File: src/rtl/fetch_controller_pkg.sv
// Shared fetch-stage definitions: the state encoding and the reset PC.
// The PC block uses START_ADDRESS as its reset value.
package fetch_controller_pkg;

  typedef enum logic [1:0] {
    S_REQ   = 2'd0,
    S_WAIT  = 2'd1,
    S_HOLD  = 2'd2,
    S_DRAIN = 2'd3
  } fetch_state_t;

  localparam logic [31:0] START_ADDRESS = 32'h0100_0000;

endpackage

File: src/rtl/fetch_controller.sv
// Non-pipelined fetch sequencer: one request per instruction, one-entry decode buffer,
// redirects become immediate PC loads and squash whatever response is still in flight.
module fetch_controller
  import fetch_controller_pkg::*;
#(
  parameter int ADDR_W = 32,
  parameter int DATA_W = 32
) (
  input  logic              clk,
  input  logic              rst,
  input  logic [ADDR_W-1:0] pc_in,
  output logic              pc_write_enable,
  output logic              pc_immediate,
  output logic [ADDR_W-1:0] pc_immediate_address,
  output logic              imem_req_valid,
  input  logic              imem_req_ready,
  output logic [ADDR_W-1:0] imem_req_addr,
  input  logic              imem_resp_valid,
  input  logic [DATA_W-1:0] imem_resp_data,
  input  logic              redirect_valid,
  input  logic [ADDR_W-1:0] redirect_addr,
  input  logic              stall,
  output logic              inst_valid,
  input  logic              inst_ready,
  output logic [DATA_W-1:0] inst_data,
  output logic [ADDR_W-1:0] inst_pc,
  output logic [31:0]       fetch_count
);

  fetch_state_t state, state_next;
  logic         capture;
  logic         buf_clear;
  logic         deliver;

  always_ff @(posedge clk) begin
    if (rst) state <= S_REQ;
    else     state <= state_next;
  end

  always_comb begin
    state_next           = state;
    pc_write_enable      = 1'b0;
    pc_immediate         = 1'b0;
    pc_immediate_address = '0;
    imem_req_valid       = 1'b0;
    imem_req_addr        = '0;
    capture              = 1'b0;
    buf_clear            = 1'b0;
    deliver              = 1'b0;

    // A redirect loads the PC in every state and pre-empts the advance below.
    if (redirect_valid) begin
      pc_write_enable      = 1'b1;
      pc_immediate         = 1'b1;
      pc_immediate_address = redirect_addr;
    end

    case (state)
      S_REQ: begin
        imem_req_valid = !redirect_valid;
        imem_req_addr  = pc_in;
        if (!redirect_valid && imem_req_ready) state_next = S_WAIT;
      end
      S_WAIT: begin
        if (imem_resp_valid) begin
          if (redirect_valid) begin
            state_next = S_REQ;
          end else begin
            capture         = 1'b1;
            pc_write_enable = 1'b1;
            state_next      = S_HOLD;
          end
        end else if (redirect_valid) begin
          state_next = S_DRAIN;
        end
      end
      S_HOLD: begin
        if (redirect_valid) begin
          buf_clear  = 1'b1;
          state_next = S_REQ;
        end else if (inst_ready && !stall) begin
          buf_clear  = 1'b1;
          deliver    = 1'b1;
          state_next = S_REQ;
        end
      end
      S_DRAIN: begin
        // The stale response must be swallowed before a new request may issue.
        if (imem_resp_valid) state_next = S_REQ;
      end
      default: state_next = S_REQ;
    endcase
  end

  always_ff @(posedge clk) begin
    if (rst) begin
      inst_valid  <= 1'b0;
      inst_data   <= '0;
      inst_pc     <= '0;
      fetch_count <= '0;
    end else begin
      if (capture) begin
        inst_valid <= 1'b1;
        inst_data  <= imem_resp_data;
        inst_pc    <= pc_in;
      end else if (buf_clear) begin
        inst_valid <= 1'b0;
      end
      if (deliver) fetch_count <= fetch_count + 32'd1;
    end
  end

endmodule

File: config.mk
export PLATFORM = ihp-sg13g2
export DESIGN_NAME = fetch_controller
export DESIGN_NICKNAME = d
export VERILOG_FILES = /design/src/rtl/fetch_controller_pkg.sv /design/src/rtl/fetch_controller.sv
export SDC_FILE = /design/constraint.sdc
export NUM_CORES = 1
export LEC_CHECK = 0
export ABC_AREA = 1
export ABC_CLOCK_PERIOD_IN_PS = 2800
export CELL_PAD_IN_SITES_DETAIL_PLACEMENT = 1
export CELL_PAD_IN_SITES_GLOBAL_PLACEMENT = 2
export CORE_AREA = 20 20 172 175
export DETAILED_ROUTE_END_ITERATION = 6
export DIE_AREA = 0 0 192 195
export DONT_BUFFER_PORTS = 1
export PLACE_DENSITY = 0.92
export SETUP_SLACK_MARGIN = 0.3
export SYNTH_ARGS = -nofsm -noshare
export SYNTH_HDL_FRONTEND = slang
export SYNTH_SLANG_ARGS = --single-unit
File: constraint.sdc
create_clock -name clk -period 2.8 [get_ports clk]
set_clock_uncertainty 0.15 [all_clocks]
set_input_delay 0.28 -clock clk [delete_from_list [all_inputs] [get_ports clk]]
set_output_delay 0.28 -clock clk [all_outputs]
set_load 0.005 [all_outputs]
==> metrics.cfg, run 1 <==
[run_status]
outcome=finished, violations left
violations=fanout limit

[routing]
drc_errors=0
first_pass_iters=4
vias_per_cell=5.576
drt_first_iter_violations=277
drt-total-wl_um=25460
vias=4466
post_drt_wl_per_cell_um=31.78
ant_nets=0

[clock_tree]
numCtsBuffers=17
post_cts_resized=0
clkLatencyLatePin_ps=300
path_clk_slew_ps=30
cts_tree=built
cts.root.buffer_cell=buf_8
cts_hold_buf=65
clock_sinks=99
cts_buffer_depth=2
htree_levels=4
cts_setup_buffers=0

[logic_synthesis]
ys_seq_area_share_pct=55.06
netlist_area_mm2=0.008809
synth_seq_cells=99
synth_cells=601
yosysUniqueCellTypes=25
syn_avg_cell_area_um2=14.66
ys_warn_count=1

[setup_path]
reg2reg_slack_ps=590
endpoint_kind=flip-flop
setup.worst_path.class=reg -> reg
cp-start-kind=flip-flop
arrival_ps=2240
required_ps=2830
crit_fanout=7

[global_route]
grt_pass1_wl_um=36660
grt_pass1_vias=4538
grt-ovfl-total=0
track_usage_pct=8.844
grt_max_degree=37
antenna_found_initial=0

[floorplan]
core_region_area_mm2=0.02293
initial_core_util_pct=38.41
taps=0
io_pins=267
dieArea_mm2=0.03744
dieWidth_um=192
die_y_um=195
rows=40

[placed_design]
placed_cell_area_mm2=0.009511
port_buffers=0
hpwl_um=19270
post-place-ws_ps=548.2
gp_congestion=0.5795

[timing]
drv_fanout=1
min_period_ps=2213
slew_headroom_pct=78.31
rsz0062_at_grt=false
finalSetupViolations=0
min_period_over_period_pct=79.02
final.setup.tns_ps=0
setup_slack_ps=587.5
tightest_slew_ps=543.8
maxSlewViolCount=0
finalHoldViolCount=0
fmax_mhz=452.0

[power]
combPwrFrac_pct=12.8
vdd_drop_max_mv=6.156
power.leakage_nw=712.6
internal_power_mw=3.151
power.share.clock_pct=32.8
powerDensity_mw_per_mm2=349.7
switching_power_uw=845.3
swShare_pct=21.15
seq_power_share_pct=54.4
p_total_mw=3.997

[finish]
drive_above_1_share_pct=3.620
antennaDiodeCount=0
area_delta_synth_final_pct=29.74
fin_util_pct=49.83
design_area_mm2=0.01143
final_nets=893

[min_path]
hp-class=in -> reg

[job]
maxCapViolations=0

state kept, by name (all words and copies together) (netlist names):
signal       cells
inst_pc         32
state            2
inst_data       32
inst_valid       1
fetch_count     32
cell usage after synthesis:
library cell | instances | area, um2
a21oi_1 | 71 | 644.1
inv_1 | 128 | 696.7
nor3_1 | 34 | 308.4
nand2_2 | 1 | 10.89
nand3b_1 | 1 | 12.70
inv_4 | 1 | 10.89
dfrbpq_1 | 99 | 4850
buf_2 | 1 | 9.072
buf_16 | 1 | 45.36
nor2b_1 | 38 | 344.7
nor4_1 | 1 | 10.89
inv_8 | 1 | 18.14
nor3_2 | 3 | 48.99
nand4_1 | 7 | 76.20
a221oi_1 | 1 | 14.52
tiehi | 1 | 7.258
and2_1 | 3 | 27.22
and4_1 | 1 | 14.52
nand2_1 | 58 | 420.9
nor2b_2 | 2 | 25.40
nand3_1 | 5 | 45.36
nor2_1 | 39 | 283.0
nor2_2 | 1 | 10.89
buf_1 | 34 | 246.8
o21ai_1 | 69 | 626.0
cell usage in the layout (no fill, tap or decap), types with 2 or more instances in the layout:
cell / count
inv_1: 141
dfrbpq_1: 99
tiehi: 99
a21oi_1: 71
o21ai_1: 69
dlygate4sd3_1: 65
nand2_1: 58
buf_1: 40
nor2_1: 39
nor2b_1: 38
nor3_1: 34
buf_16: 16
nand4_1: 7
nand3_1: 5
and2_1: 3
nor3_2: 3
nor2b_2: 2
buf_4: 2
worst paths after layout:
kind | start | end | cells after the start
max | state[1] | fetch_count[29] | 13
min | redirect_valid | inst_valid | 3
max reg2reg | state[1] | fetch_count[29] | 13
min reg2reg | inst_data[20] | inst_data[20] | 2
critical path, cell delays in order, from the launching register on:
cell and delay, ps:
dfrbpq_1 220, inv_4 50, nor2_2 80, nor2b_2 170, nand4_1 140, nor3_2 150
nand4_1 170, nor3_2 240, nand4_1 240, nor3_2 190, nand3_1 120, nand2_1 70
nand2_2 50, nor2b_2 40
through the flow:
stage                     instances  hold slack [ps]
after floorplan                 699            121.4
after global placement          701            144.8
after detailed placement        701            151.1
after CTS                       796            18.14
after global routing            801            37.49
final                           801            28.04
cell families (layout without fill, tap and decap cells):
| logic type | Yosys count | in the layout | share of synthesized area [%] |
|---|---|---|---|
| buffers and inverters | 166 | 268 | 11.66 |
| and+or+nand+nor | 194 | 194 | 18.62 |
| AOI/OAI and AO/OA | 141 | 141 | 14.58 |
| DFF | 99 | 99 | 55.06 |
| other | 1 | 99 | 0.08239 |
cell type report:
cell class	count	area, um2
inverter	130	725.8
timing repair buffer	108	1390
clock buffer	17	749.3
clock inverter	13	70.76
fill	1579	11510
sequential	99	4850
multi-input combinational	335	2925
tie	99	718.5
metal layers:
metal | GRT usage (%) | vias up | wire (um)
Metal3 | 12.49 | 58 | 10180
Metal4 | 0.01173 | 0 | 406
Metal2 | 24.10 | 2150 | 14870
Metal1 | - | 2258 | -
Metal5 | 0 | - | 0
power by group through the flow:
stage | combinational [mW] | sequential [mW] | clock (mW)
final | 0.511 | 2.17 | 1.31
after global routing | 0.578 | 2.19 | 1.39
after CTS | 0.500 | 2.18 | 1.34
after detailed placement | 0.434 | 2.19 | 0
after global placement | 0.409 | 2.19 | 0
after floorplan | 0.306 | 2.15 | 0
Power figures use the tool's default switching activity.
==> run 2, diff against run 1 <==
--- a/config.mk
+++ b/config.mk
@@ -6,14 +6,14 @@
 export NUM_CORES = 1
 export LEC_CHECK = 0
 export ABC_AREA = 1
-export ABC_CLOCK_PERIOD_IN_PS = 2800
+export ABC_CLOCK_PERIOD_IN_PS = 2000
 export CELL_PAD_IN_SITES_DETAIL_PLACEMENT = 1
 export CELL_PAD_IN_SITES_GLOBAL_PLACEMENT = 2
-export CORE_AREA = 20 20 172 175
+export CORE_AREA = 20 20 187 190
 export DETAILED_ROUTE_END_ITERATION = 6
-export DIE_AREA = 0 0 192 195
+export DIE_AREA = 0 0 207 210
 export DONT_BUFFER_PORTS = 1
-export PLACE_DENSITY = 0.92
+export PLACE_DENSITY = 0.82
 export SETUP_SLACK_MARGIN = 0.3
 export SYNTH_ARGS = -nofsm -noshare
 export SYNTH_HDL_FRONTEND = slang
==> constraint.sdc (replaced) <==
create_clock -name clk -period 2 [get_ports clk]
set_clock_uncertainty 0.15 [all_clocks]
set_input_delay 0.2 -clock clk [delete_from_list [all_inputs] [get_ports clk]]
set_output_delay 0.2 -clock clk [all_outputs]
set_load 0.005 [all_outputs]
==> metrics.cfg, run 2 (synthesized netlist as in run 1, its figures left out) <==
[timing]
tightest_slew_ps=258.6  ; -285.2 ps
min_period_over_period_pct=93.32  ; +14 points
min_period_ps=1866  ; -346.2 ps
setup_slack_ps=133.7  ; -453.8 ps
rsz0062_at_grt=true
hold_ws_ps=-192.1  ; -220.1 ps
finalHoldViolCount=25  ; +25
maxSlewViolCount=0  ; unchanged
slew_headroom_pct=89.69  ; +11 points
fmax_mhz=535.8  ; +19%
drv_fanout=1  ; unchanged
finalSetupViolations=0  ; unchanged

[routing]
drt-total-wl_um=26660  ; +4.7%
first_pass_iters=4  ; unchanged
vias=4559  ; +2.1%
ant_nets=0  ; unchanged
vias_per_cell=5.357  ; -3.9%
drc_errors=0  ; unchanged
drt_first_iter_violations=237  ; -14%
post_drt_wl_per_cell_um=31.33  ; -1.4%

[setup_path]
arrival_ps=1890  ; -350 ps
slowest_delay_ps=200  ; -40 ps
required_ps=2020  ; -810 ps
r2r-start=state[1]
cp-start-kind=flip-flop
path_delay_family=simple AND/OR/NAND/NOR gates
crit_slowest_cell=dfrbpq_2
crit_start=state[1]
crit_fanout=3  ; -4
endpoint_kind=flip-flop
crit_buf_inv=3  ; +2
setup.worst_path.class=reg -> reg
worstPathCellList=inv_4 > nor2_2 > nor2b_2 > nand4_1 > nor3_2 > nand4_1 > nor3_2 > nand4_1 > buf_2 > buf_8 > nor2_2 > and2_2 > nor2_2 > nor3_2

[placed_design]
place_inst=706  ; +0.71%
gp_congestion=0.5428  ; -6.3%
port_buffers=0  ; unchanged
hpwl_um=19610  ; +1.8%
post-place-ws_ps=-10.28  ; -558.5 ps

[finish]
n_fill_cell=1942  ; +23%
largestRegisters=fetch_count (32), inst_data (32), inst_pc (32)
layout_commonest_cell=inv_1
final_nets=943  ; +5.6%
antennaDiodeCount=0  ; unchanged
area_delta_synth_final_pct=37.98
fin_util_pct=43.88  ; -6.0 points
drive_above_1_share_pct=12.10  ; +8.5 points
layoutNonFillerInstCount=851  ; +6.2%
layout_common_cells=inv_1 (137), tiehi (99), dfrbpq_1 (94), a21oi_1 (71)

[floorplan]
taps=0  ; unchanged
rows=44  ; +10%
core_region_area_mm2=0.02770  ; +21%
dieWidth_um=207  ; +7.8%
io_pins=267  ; unchanged
dieArea_mm2=0.04347  ; +16%
initial_core_util_pct=31.80  ; -6.6 points
die_y_um=210  ; +7.7%

[power]
p_total_mw=5.629  ; +41%
vdd_drop_max_mv=3.779  ; -39%
combPwrFrac_pct=13.2  ; +0.4 points
swShare_pct=21.37  ; +0.22 points
seq_power_share_pct=54.1  ; -0.3 points
internal_power_mw=4.425  ; +40%
power.share.clock_pct=32.7  ; about the same
power.leakage_nw=963.3  ; +35%
switching_power_mw=1.203  ; +42%
powerDensity_mw_per_mm2=463.1  ; +32%

[clock_tree]
cts_hold_buf=74  ; +14%
htree_levels=4  ; unchanged
clkLatencyLatePin_ps=290  ; about the same
clock_sinks=99  ; unchanged
cts_buffer_depth=2  ; unchanged
cts.root.buffer_cell=buf_8
numCtsBuffers=17  ; unchanged
path_clk_slew_ps=30  ; about the same
cts_tree=built

[global_route]
grt_pass1_vias=4736  ; +4.4%
track_usage_pct=7.850  ; -0.99 points
antenna_found_initial=0  ; unchanged
grt_pass1_wl_um=37740  ; +2.9%
grt_max_degree=37  ; unchanged
grt-ovfl-total=0  ; unchanged

[job]
maxCapViolations=0  ; unchanged

[min_path]
hp-class=in -> reg
hp-start=rst

[run_status]
outcome=finished, violations left
violations=hold timing, fanout limit

## run 2: changes by cell type in the layout (fill, tap and decap cells not counted), moves of 10 or more
cell | previous run | this run
buf_1 | 40 | 67
buf_2 | 1 | 17
nand2_1 | 58 | 48
nand2_2 | 1 | 11
nor2_1 | 39 | 25
nor2_2 | 1 | 15
nor3_1 | 34 | 19
nor3_2 | 3 | 18
## run 2: timing repair
| action | in CTS | in global routing |
|---|---|---|
| setup endpoints to repair | 23 | 33 |
| resized for setup | 21 | 57 |
| setup buffers | 31 | 14 |
| gates cloned | 0 | 0 |
| endpoints found under the hold margin | 94 | 25 |
| pin swaps | 10 | 15 |
## run 2: cell type report
cell class	count	area (um2)	area share [%]
clock inverters	13	70.76	0.5822
repair buffers	158	1876	15.44
multi-input cells	335	3144	25.87
clock buffers	17	749.3	6.165
tie cells	99	718.5	5.911
flip-flops and latches	99	4859	39.98
inverters	130	736.6	6.061
## run 2: metal layers
metal   track usage [%]  vias up  routed length (um)
Metal1                -     2345                   -
Metal2            21.07     2112               15250
Metal5                0        -                   5
Metal4           0.3023        2                 769
Metal3            11.08      100               10630
## run 2: stage by stage
step                      area (um2)  TNS, ps
after global placement          9538        0
final                          12150        0
after CTS                      11880        0
after detailed placement        9538   -10.28
after floorplan                 9524        0
after global routing           12150   -237.1
## run 2: worst paths after layout
path / end / slack [ps] / depth (start not counted)
min: fetch_count[17] / -190 / 1
max reg2reg: fetch_count[26] / 130 / 14
max: fetch_count[26] / 130 / 14
min reg2reg: inst_data[24] / 150 / 2
## run 2: power by group through the flow
| stage | combinational (mW) | clock (mW) | sequential, mW |
|---|---|---|---|
| 3_5_place_dp | 0.590 | 0 | 3.07 |
| 3_3_place_gp | 0.568 | 0 | 3.07 |
| 6_report | 0.744 | 1.84 | 3.04 |
| 4_1_cts | 0.715 | 1.90 | 3.05 |
| 2_1_floorplan | 0.429 | 0 | 3.02 |
| 5_1_grt | 0.841 | 1.97 | 3.06 |
## run 2: worst register-to-register path, stage delays in order, from the launching register on
cell and delay [ps]:
dfrbpq_2 200, inv_4 30, nor2_2 50, nor2b_2 160
nand4_1 150, nor3_2 110, nand4_1 160, nor3_2 130
nand4_1 110, buf_2 120, buf_8 80, nor2_2 70
and2_2 130, nor2_2 40, nor3_2 60
